**src/rtl/acc_shift_pkg.sv**
```systemverilog
// -----------------------------------------------------------------------------
// acc_shift_pkg
// Shared constants and types for the Accumulator Shift Unit I slice.
//   X_HOLD / X_LEFT / X_RIGHT : gating EMF codes driven to ASU II
//                               (bit 0 = x1, bit 1 = x2, bit 2 = x3, bit 3 = x4)
//   state_t                   : order sequencing states
//   MINOR_CYCLE_DEFAULT       : digit positions per minor cycle (17 + guard)
//   SHIFT_W_DEFAULT           : width of the shift-count field
//   shift_code()              : gating code for a shift direction
// -----------------------------------------------------------------------------
package acc_shift_pkg;

    localparam int MINOR_CYCLE_DEFAULT = 18;
    localparam int SHIFT_W_DEFAULT     = 5;

    // 2-digit path: accumulator recirculates unshifted.
    localparam logic [3:0] X_HOLD  = 4'b1001;
    // 3-digit path: one place left (x2) per minor cycle.
    localparam logic [3:0] X_LEFT  = 4'b1010;
    // 1-digit path: one place right (/2) per minor cycle.
    localparam logic [3:0] X_RIGHT = 4'b0101;

    typedef enum logic [1:0] {
        IDLE   = 2'd0,
        ARMED  = 2'd1,
        SHIFT  = 2'd2,
        FINISH = 2'd3
    } state_t;

    // dir = 0 : left shift, dir = 1 : right shift
    function automatic logic [3:0] shift_code(input logic dir);
        return dir ? X_RIGHT : X_LEFT;
    endfunction

endpackage

```
**src/rtl/acc_shift_i_minor_cycle_counter.sv**
```systemverilog
// -----------------------------------------------------------------------------
// acc_shift_i_minor_cycle_counter
// Tracks the digit position within the minor cycle and keeps it aligned to the
// machine's minor-cycle timing pulse.
// Ports:
//   clk           in   digit clock
//   rst           in   synchronous active-high reset
//   i_minor_start in   timing pulse, high during digit position 0
//   o_boundary    out  high in the cycle whose closing edge is a minor-cycle
//                      boundary (last digit position, or a resync)
//   o_sync_err    out  one-cycle pulse after the timing pulse disagreed with
//                      the internal digit position
// -----------------------------------------------------------------------------
module acc_shift_i_minor_cycle_counter
    import acc_shift_pkg::*;
#(
    parameter int MINOR_CYCLE = MINOR_CYCLE_DEFAULT,
    parameter int DW          = $clog2(MINOR_CYCLE)
) (
    input  logic clk,
    input  logic rst,
    input  logic i_minor_start,
    output logic o_boundary,
    output logic o_sync_err
);

    logic [DW-1:0] r_digit_pos;
    logic          r_sync_err;
    logic          w_last;
    logic          w_resync;

    assign w_last   = (r_digit_pos == DW'(MINOR_CYCLE - 1));
    // The pulse marks digit 0, so the position that follows it is 1.
    assign w_resync = i_minor_start && (r_digit_pos != '0);

    always_ff @(posedge clk) begin
        if (rst) begin
            r_digit_pos <= '0;
            r_sync_err  <= 1'b0;
        end else begin
            r_sync_err <= w_resync;
            if (w_resync) begin
                r_digit_pos <= DW'(1);
            end else if (w_last) begin
                r_digit_pos <= '0;
            end else begin
                r_digit_pos <= r_digit_pos + 1'b1;
            end
        end
    end

    // A resync closes the current (partial) minor cycle just like a wrap does.
    assign o_boundary = w_last || w_resync;
    assign o_sync_err = r_sync_err;

endmodule

```
**src/rtl/acc_shift_i.sv**
```systemverilog
// -----------------------------------------------------------------------------
// acc_shift_i  --  Accumulator Shift Unit I
// Accepts a shift order and drives the gating EMFs x[3:0] that route the serial
// accumulator through the 1-, 2- or 3-digit delay path of ASU II, one place per
// minor cycle. x only changes on minor-cycle boundaries so each code is valid
// from digit 0.
// Ports:
//   clk, rst       digit clock, synchronous active-high reset
//   minor_start    timing pulse, high during digit position 0
//   order_valid    shift order present
//   order_ready    order accepted when high together with order_valid (IDLE)
//   order_dir      0 = left (x2 per place), 1 = right (/2 per place)
//   order_count    number of places
//   x              gating code: X_HOLD, X_LEFT or X_RIGHT
//   busy           order in progress
//   done           one-cycle pulse when an order completes
//   sync_err       one-cycle pulse on a timing-pulse disagreement
//   remaining_out  (only with ACC_SHIFT_I_STATUS_EN) minor cycles still to be
//                  shifted including the current one; 0 in IDLE and FINISH
// Build option: define ACC_SHIFT_I_STATUS_EN to add remaining_out.
// -----------------------------------------------------------------------------
module acc_shift_i
    import acc_shift_pkg::*;
#(
    parameter int MINOR_CYCLE = MINOR_CYCLE_DEFAULT,
    parameter int SHIFT_W     = SHIFT_W_DEFAULT
) (
    input  logic               clk,
    input  logic               rst,
    input  logic               minor_start,
    input  logic               order_valid,
    output logic               order_ready,
    input  logic               order_dir,
    input  logic [SHIFT_W-1:0] order_count,
    output logic [3:0]         x,
    output logic               busy,
    output logic               done,
`ifdef ACC_SHIFT_I_STATUS_EN
    output logic               sync_err,
    output logic [SHIFT_W-1:0] remaining_out
`else
    output logic               sync_err
`endif
);

    logic               w_boundary;

    state_t             r_state;
    state_t             w_state_next;
    logic               r_dir;
    logic               w_dir_next;
    logic [SHIFT_W-1:0] r_count;
    logic [SHIFT_W-1:0] w_count_next;
    logic [SHIFT_W-1:0] r_remaining;
    logic [SHIFT_W-1:0] w_remaining_next;
    logic [3:0]         r_x;
    logic [3:0]         w_x_next;

    acc_shift_i_minor_cycle_counter #(
        .MINOR_CYCLE (MINOR_CYCLE)
    ) u_mcc (
        .clk           (clk),
        .rst           (rst),
        .i_minor_start (minor_start),
        .o_boundary    (w_boundary),
        .o_sync_err    (sync_err)
    );

    always_ff @(posedge clk) begin
        if (rst) begin
            r_state     <= IDLE;
            r_dir       <= 1'b0;
            r_count     <= '0;
            r_remaining <= '0;
            r_x         <= X_HOLD;
        end else begin
            r_state     <= w_state_next;
            r_dir       <= w_dir_next;
            r_count     <= w_count_next;
            r_remaining <= w_remaining_next;
            r_x         <= w_x_next;
        end
    end

    always_comb begin
        w_state_next     = r_state;
        w_dir_next       = r_dir;
        w_count_next     = r_count;
        w_remaining_next = r_remaining;
        w_x_next         = r_x;
        case (r_state)
            IDLE: begin
                if (order_valid) begin
                    w_dir_next   = order_dir;
                    w_count_next = order_count;
                    // A zero-place order completes at once without waiting
                    // for a minor cycle.
                    w_state_next = (order_count == '0) ? FINISH : ARMED;
                end
            end
            ARMED: begin
                // Waiting for a whole minor cycle to start, never a partial one.
                if (w_boundary) begin
                    w_x_next         = shift_code(r_dir);
                    w_remaining_next = r_count;
                    w_state_next     = SHIFT;
                end
            end
            SHIFT: begin
                if (w_boundary) begin
                    if (r_remaining == SHIFT_W'(1)) begin
                        w_x_next         = X_HOLD;
                        w_remaining_next = '0;
                        w_state_next     = FINISH;
                    end else begin
                        w_remaining_next = r_remaining - 1'b1;
                    end
                end
            end
            FINISH: begin
                w_state_next = IDLE;
            end
            default: begin
                w_state_next = IDLE;
            end
        endcase
    end

    assign x           = r_x;
    assign order_ready = (r_state == IDLE);
    assign busy        = (r_state == ARMED) || (r_state == SHIFT);
    assign done        = (r_state == FINISH);

`ifdef ACC_SHIFT_I_STATUS_EN
    assign remaining_out = r_remaining;
`endif

endmodule

```
**config.mk**
```make
export PLATFORM = asap7
export DESIGN_NAME = acc_shift_i
export DESIGN_NICKNAME = d
export VERILOG_FILES = /design/src/rtl/acc_shift_pkg.sv /design/src/rtl/acc_shift_i_minor_cycle_counter.sv /design/src/rtl/acc_shift_i.sv
export SDC_FILE = /design/constraint.sdc
export NUM_CORES = 1
export LEC_CHECK = 0
export BUFFER_PORTS_ARGS = -buffer_cell BUFx2_ASAP7_75t_R
export CAP_MARGIN = 20
export CORE_UTILIZATION = 50
export CORNER = WC
export DETAILED_ROUTE_END_ITERATION = 16
export GPL_TIMING_DRIVEN = 1
export PLACE_DENSITY = 0.72
export SLEW_MARGIN = 5
export SYNTH_ARGS = -nofsm -noshare
export SYNTH_HDL_FRONTEND = slang
export SYNTH_SLANG_ARGS = --single-unit
```
**constraint.sdc**
```tcl
# times in ps, capacitances in fF
create_clock -name clk -period 465 [get_ports clk]
set_input_delay 93 -clock clk [delete_from_list [all_inputs] [get_ports clk]]
set_output_delay 93 -clock clk [all_outputs]
set_load 0.5 [all_outputs]
```
# After elaboration in Yosys (flattened, before gate mapping)
# Cells that the tools add are included.
dict set report op_classes {
  add_sub_neg 2
  mul 0
  div_mod_pow 0
  order_cmp 0
  eq_ne 9
  n_shift 0
  muxes 17
  bitwise 0
  reduce_logical 12
}
# op count
set ops {}
lappend ops {{$mux 4} 4}
lappend ops {{$mux 5} 3}
lappend ops {{$mux 2} 5}
lappend ops {{$pmux 5 s2} 1}
lappend ops {{$pmux 2 s4} 1}
lappend ops {{$pmux 4 s2} 1}
lappend ops {{$reduce_and 4->1} 2}
lappend ops {{$add 5x1->5 const B} 1}
lappend ops {{$eq 5x1->1 const B} 1}
lappend ops {{$eq 5x5->1 const B} 1}
lappend ops {{$logic_not 5->1} 1}
lappend ops {{$reduce_bool 5->1} 1}
lappend ops {{$sub 5x1->5 const B} 1}
lappend ops {{$eq 2x2->1 const B} 2}
lappend ops {{$ne 2x1->1 const B} 2}
lappend ops {{$ne 2x2->1 const B} 2}
lappend ops {{$reduce_and 3->1} 1}
lappend ops {{$reduce_or 3->1} 1}
lappend ops {{$eq 2x1->1 const B} 1}
lappend ops {{$logic_not 2->1} 1}
lappend ops {{$logic_or 1x1->1} 2}
lappend ops {{$mux 1} 2}
lappend ops {{$reduce_and 2->1} 1}
lappend ops {{$reduce_bool 2->1} 1}
lappend ops {{$logic_and 1x1->1} 1}
dict set report word_totals {
  reg_bits 23
  latch_bits 0
  ram_bits 0
  romBits 0
  output_inout_bits 8
  n_memories 0
}

# Depth between registers and ports, before layout
# Gate-level depths: netlist of run 1.
dict set report depth {
  ltp_word 5
  mapped_depth 7
  mapped_depth_nobuf 5
}

# By module
# A second synthesis of run 1 with hierarchy kept.
dict set report hier_totals {
  cells_unflattened 141
  hier_area_um2 18.152
}
# mod n_inst cells_each area_per_inst_um2
set modules_own_cells {}
lappend modules_own_cells {acc_shift_i 1 109 13.603}
lappend modules_own_cells {acc_shift_i_minor_cycle_counter 1 32 4.549}

# Worst setup path before layout of run 1
# Ideal clock, no wire load.
dict set report synth_path {
  path_kind {reg2reg}
  start {reg u_mcc.r_digit_pos[0]}
  end {reg r_remaining[0]}
  setup_time_ps 7.9
  arrival_ps 366.6
  t_required_ps 457.1
  setup_slack_ps 90.5
  path_stages_with_launch 8
  n_path_buf 2
  period_less_slack_ps 374.5
  path_cell_list {DFFHQNx1 -> AND4x2 -> OAI21x1 -> AND3x1 -> BUFx6f -> AO21x1 -> OA211x2 -> BUFx6f}
}
dict set report synth_between {
  elab_chain_cells 5
  elab_cells_between_ends 7
}
# element line
set synth_rtl {}
lappend synth_rtl {{from (decl)} acc_shift_i_minor_cycle_counter.sv:27} ;# logic [DW-1:0] r_digit_pos;
lappend synth_rtl {{from (signal assigned)} acc_shift_i_minor_cycle_counter.sv:47} ;# r_digit_pos <= r_digit_pos + 1'b1;
lappend synth_rtl {{$reduce_bool 5->1} acc_shift_i_minor_cycle_counter.sv:34} ;# assign w_resync = i_minor_start && (r_digit_pos != '0);
lappend synth_rtl {{$logic_and 1x1->1} acc_shift_i_minor_cycle_counter.sv:34}
lappend synth_rtl {{$logic_or 1x1->1 *} acc_shift_i_minor_cycle_counter.sv:53} ;# assign o_boundary = w_last || w_resync;
lappend synth_rtl {{$ne 2x1->1 (no source line)} --}
lappend synth_rtl {{$reduce_and 3->1 (no source line) *} --}
lappend synth_rtl {{to (signal assigned)} acc_shift_i.sv:80} ;# r_remaining <= w_remaining_next;
lappend synth_rtl {{to (decl)} acc_shift_i.sv:54} ;# logic [SHIFT_W-1:0] r_remaining;
# Every way passes the cells marked *; elsewhere a longest branch is shown, timed or not.
# A chain may end at the register's enable or synchronous reset.

# Worst setup path after layout of run 1
dict set report layout_path {
  start {reg r_state[0]}
  end {reg r_remaining[1]}
}
dict set report layout_between {
  elab_chain_cells 3
  elab_cells_between_ends 7
}
# element line
set layout_rtl {}
lappend layout_rtl {{from (decl)} acc_shift_i.sv:48} ;# state_t r_state;
lappend layout_rtl {{from (signal assigned)} acc_shift_i.sv:77} ;# r_state <= w_state_next;
lappend layout_rtl {{$eq 2x2->1 or $eq 2x1->1 (tied branches)} acc_shift_i.sv:91} ;# case (r_state)
lappend layout_rtl {{$ne 2x1->1 (no source line) or $reduce_bool 2->1 (tied branches)} --}
lappend layout_rtl {{$reduce_and 3->1 (no source line)} --}
# Parallel ways exist; a longest one is shown, timed or not.

==> impl_metrics.toml, run 1 <==
[grt]
grt_pass1_wl_um = 479
grt_use_total = 0.0613
grt_max_degree = 19
grt_pass1_vias = 1112
grt_remaining_overflow = 0

[power_and_ir_drop]
seq_power_share = 0.545
power.internal_mw = 0.0711
power_switching_mw = 0.0253
p_comb_frac = 0.184
vdd_drop_max_v = 0.00295
clockPowerShare = 0.271
power_density_mw_per_mm2 = 5100
swShare = 0.262
power_leakage_nw = 224

[logic_synthesis]
synth_compound_area_frac = 0.249
syn_area_um2 = 17.4
synth_area_leaders = "DFFHQNx1, NAND2x1, OA211x2"
synth_top_area_frac = 0.386
avgSynthCellArea_um2 = 0.127
synth-simple-area-share = 0.218
netlist_instances = 137
yosysMostFrequentCell = "DFFHQNx1"
yosysWarnings = 1
ys_types = 26
synthArstFlopShare = 0
synth_xor_area_frac = 0.0285
synth-seq-cells = 23
netlist.top_cell.by_area = "DFFHQNx1"
synth_comb_area_leader = "compound AO/OA/AOI/OAI gates"
synthTopCellsByCount = "DFFHQNx1, NAND2x1, INVx1"
seq_area_frac_synth = 0.386
ys.flop_type = "DFFHQNx1"
syn-num-nets = 147
synthAdderAreaFrac = 0

[route]
drc = 0
m3_length_um = 133
vias = 1132
wl_m4_um = 18
avgRoutedWirePerCell_um = 1.49
ant_nets = 0
wl_m2_um = 112
drtIter0Drc = 34
via_per_inst = 6.09
drt_pass1_iterations = 2
wl_um = 277

[timing]
hold_violations = 0
final_max_slew_viol_count = 0
worst_slew_pin_slew_ps = 165
tns_ps = 0
hold_ws_ps = 43.4
finalSetupViolCount = 0
period_share = 0.885
worst_slack_ps = 53.7
clock_skew_ps = 6.81
fin_crit_ps = 411
relSlewSlack = 0.485
max_freq_mhz = 2430
rsz0062_at_grt = "no"

[worst_setup_path]
worstRegToRegCells = 4
path_buf_inv = 0
path_max_fanout = 11
critical_path.max_stage_delay_ps = 147
worstSetupPathType = "register to register"
crit_start = "r_state[0]$_SDFFE_PP0P_"
path_delay_family = "simple AND/OR/NAND/NOR gates"
cp.required_ps = 518
r2r_start = "r_state[0]$_SDFFE_PP0P_"
crit_chain = "XOR2x1 > AND3x1 > AND3x1 > OA21x2"
crit_arrival_ps = 464
r2r_slack_ps = 54
startpoint_type = "register"
cp_common_cell = "AND3x1"
r2r_end = "r_remaining[1]$_SDFFE_PP0P_"
endpoint_kind = "register"
crit_slowest_cell = "DFFHQNx1"

[clocking]
cts_buffer_depth = 2
clock_latency_ps = 72
cts-hold-fix-buffers = 0
cts_tree = "done"
cts_buffers = 3
cts_sinks = 23
path_clk_slew_ps = 60
h-tree-depth = 1
cts-root-buf = "BUFx2"
post-cts-setup-buffers = 0
cts_resized = 0

[place]
place_ws_ps = 63.3
gp_congestion = 0.499
dp_hpwl_um = 213
placedCellCount = 182
place_area_um2 = 18.5
portBuffers = 17

[floorplanning]
die_area_um2 = 62.4
start_util = 0.526
core_area_um2 = 33.1
die_width_um = 7.90
die_y_um = 7.90
num_rows = 21
ios = 18

[run_status]
status = "completed"

[cells_and_area]
fin_nets = 155
area_growth_syn_to_layout_pct = 8.80
drive_above_1_share = 0.340
final_cells = 186
diodes = 0
fillerInstances = 173
design_area_um2 = 18.9

[min_path]
hp-class = "input port to register"
hold_end = "r_state[1]$_SDFFE_PP0P_"
holdPathStages = 2
min_from = "rst"

[flow_run]
drv_cap = 0
[worst register-to-register path: stages (launching register included)]
cell and delay, ps:
DFFHQNx1 147, XOR2x1 61, AND3x1 94, AND3x1 60
OA21x2 32
[sequential cells by signal (all words and copies together) (netlist names)]
register and cells:
r_state 2, r_remaining 5, r_dir 1, u_mcc.r_digit_pos 5, r_count 5, u_mcc.o_sync_err 1, x 4
[worst max path at each step]
stage	endpoint	slack [ps]	cells past startpoint
floorplan	r_remaining[0]$_SDFFE_PP0P_	91	7
global placement	r_remaining[1]$_SDFFE_PP0P_	73	5
detailed placement	x[1]$_SDFFE_PP0P_	63	5
CTS	busy	54	2
global route	r_remaining[1]$_SDFFE_PP0P_	42	4
finish	r_remaining[1]$_SDFFE_PP0P_	54	4
[logic make-up (layout without fill, tap and decap cells)]
family / count (synthesis) / in the layout
compound gates: 40 / 40
xor+xnor: 3 / 3
buf+inv: 29 / 36
flops: 23 / 23
simple gates: 42 / 42
[power groups by stage]
stage	combinational (mW)	sequential, mW	clock (mW)
2_1_floorplan	0.0175	0.0534	0
4_1_cts	0.0178	0.0526	0.0267
3_5_place_dp	0.0177	0.0545	0
5_1_grt	0.0187	0.0529	0.0277
3_3_place_gp	0.0175	0.0545	0
6_report	0.0177	0.0526	0.0262
[cells in the final DEF, fill, tap and decap left out, types with 6 or more instances in the layout]
cell type	instances
OA211x2	9
AND3x1	8
OA21x2	6
DFFHQNx1	23
INVx1	13
AO21x1	11
AND2x2	7
BUFx2	21
NAND2x1	14
AOI21x1	6
[layout make-up]
type,count,area (um2),share of cell area
repair buffers,18,1.31,0.0693
inverters,14,0.642,0.0339
flip-flops and latches,23,6.71,0.354
well taps,42,1.22,0.0647
clock buffers,4,0.423,0.0223
multi-input cells,85,8.62,0.455
[per-stage QoR]
step | util | total power [mW]
2_1_floorplan | - | 0.0709
3_3_place_gp | 0.560 | 0.0720
3_5_place_dp | 0.560 | 0.0722
4_1_cts | 0.572 | 0.0971
5_1_grt | 0.572 | 0.0993
6_report | 0.572 | 0.0966
[routing by layer]
layer | part of all wire | track usage | vias to the layer above
M4 | 0.065 | 0.0207 | 14
M7 | 0 | 0 | -
M6 | 0 | 0 | 0
M3 | 0.48 | 0.124 | 50
M1 | - | - | 474
M5 | 0.043 | 0.0214 | 0
M2 | 0.40 | 0.133 | 594
(Power assumes the default switching activity.)
==> run 2, diff against run 1 <==
--- a/config.mk
+++ b/config.mk
@@ -12,6 +12,8 @@
 export DETAILED_ROUTE_END_ITERATION = 16
 export GPL_TIMING_DRIVEN = 1
 export PLACE_DENSITY = 0.72
+export RECOVER_POWER = 100
+export REMOVE_ABC_BUFFERS = 1
 export SLEW_MARGIN = 5
 export SYNTH_ARGS = -nofsm -noshare
 export SYNTH_HDL_FRONTEND = slang
==> run 2 against run 1 <==
  * Clock skew increased by 2.1 ps
  * Via count increased by 0.27%
  * Combinational power about the same
  * Worst setup slack got worse by 20 ps
  * Largest power group unchanged
==> impl_metrics.toml, run 2 (synthesized netlist as in run 1, its figures left out) <==
[min_path]
holdPathStages = 2
hp-class = "input port to register"

[route]
ant_nets = 0
drtIter0Drc = 42
vias = 1135
drt_pass1_iterations = 3
wl_um = 270
avgRoutedWirePerCell_um = 1.45
via_per_inst = 6.10
drc = 0

[grt]
grt_pass1_vias = 1100
grt_pass1_wl_um = 464
grt_max_degree = 14
grt_use_total = 0.0596
grt_remaining_overflow = 0

[timing]
period_share = 0.926
final_max_slew_viol_count = 0
tns_ps = 0
clock_skew_ps = 8.93
fin_crit_ps = 431
hold_ws_ps = 38.7
relSlewSlack = 0.559
finalSetupViolCount = 0
max_freq_mhz = 2320
worst_slew_pin_slew_ps = 141
rsz0062_at_grt = "no"
hold_violations = 0

[clocking]
post-cts-setup-buffers = 0
cts_buffers = 3
cts-hold-fix-buffers = 0
clock_latency_ps = 74
path_clk_slew_ps = 64
cts-root-buf = "BUFx2"
cts_tree = "done"
h-tree-depth = 1
cts_buffer_depth = 2
cts_sinks = 23
cts_resized = 0

[cells_and_area]
final_cell_mix = "DFFHQNx1, BUFx2, INVx1, NAND2x1, AO21x1"
reg.largest.list = "r_count (5), r_remaining (5), u_mcc.r_digit_pos (5)"
fillerInstances = 189
design_area_um2 = 18.9
drive_above_1_share = 0.333
final_cells = 186
ff_latch_area_um2 = 6.71
multi_input_area_um2 = 8.62
area_growth_syn_to_layout_pct = 8.63
diodes = 0
layout_commonest_cell = "DFFHQNx1"
fin_nets = 155

[worst_setup_path]
cp.required_ps = 520
critical_path.max_stage_delay_ps = 127
crit_arrival_ps = 486
path_max_fanout = 8
worstRegToRegCells = 5
r2r_slack_ps = 34
worstSetupPathType = "register to register"
endpoint_kind = "register"
crit_chain = "INVx1 > AND5x1 > AO21x1 > AND4x1 > OA21x2"
startpoint_type = "register"
crit_slowest_cell = "DFFHQNx1"

[place]
dp_hpwl_um = 209
portBuffers = 17
placedCellCount = 182
gp_congestion = 0.486
place_area_um2 = 18.5

[floorplanning]
start_util = 0.526
num_rows = 21
die_width_um = 7.90
die_y_um = 7.90
die_area_um2 = 62.4
core_area_um2 = 33.1
ios = 18

[power_and_ir_drop]
power_density_mw_per_mm2 = 5110
vdd_drop_max_v = 0.00269
power_leakage_nw = 223
p_total_mw = 0.0965

[flow_run]
drv_cap = 0

[run_status]
status = "completed"
[run 2: changes by cell type in the layout (fill, tap and decap cells not counted)]
cell,previous run,this run
INVx1,13,14
INVx3,1,0
[run 2: path summary, 6_finish.rpt]
check	start	end
setup reg to reg	r_state[1]$_SDFFE_PP0P_	x[1]$_SDFFE_PP0P_
hold / removal	rst	x[2]$_SDFFE_PP0P_
setup / recovery	r_state[1]$_SDFFE_PP0P_	x[1]$_SDFFE_PP0P_
hold reg to reg	x[0]$_SDFFE_PP1P_	x[0]$_SDFFE_PP1P_
[run 2: where the power goes]
group / switching, mW / internal [mW] / total [mW]
Clock: 0.0141 / 0.0123 / 0.0264
Combinational: 0.00822 / 0.00924 / 0.0176
Sequential: 0.00300 / 0.0495 / 0.0525
Total: 0.0253 / 0.0710 / 0.0965
[run 2: through the flow]
stage                     setup WS [ps]  utilization
final                              34.2        0.571
after global routing               24.4        0.571
after CTS                          54.2        0.572
after detailed placement           64.9        0.560
after global placement             70.9        0.560
after floorplan                    82.4            -
[run 2: critical path, delay by kind of cell (launching register included)]
kind	cells	cell delay, ps
AO/OA/AOI/OAI	2	91
buffers and inverters	1	60
flip-flops	1	127
AND/OR/NAND/NOR	2	136
[run 2: layer usage]
metal	global-route usage	share of wire	wire, um	vias to the layer above
M7	0	0	0	-
M6	0	0	0	0
M5	0.0236	0.037	10	0
M4	0.0241	0.081	22	12
M3	0.110	0.47	126	54
M2	0.137	0.41	110	596
M1	-	-	-	473
[run 2: cell type report]
class	instances	share of cell area
multi-input combinational	85	0.456
timing repair buffer	18	0.0694
sequential	23	0.355
clock buffer	4	0.0224
inverter	14	0.0324
tap	42	0.0648
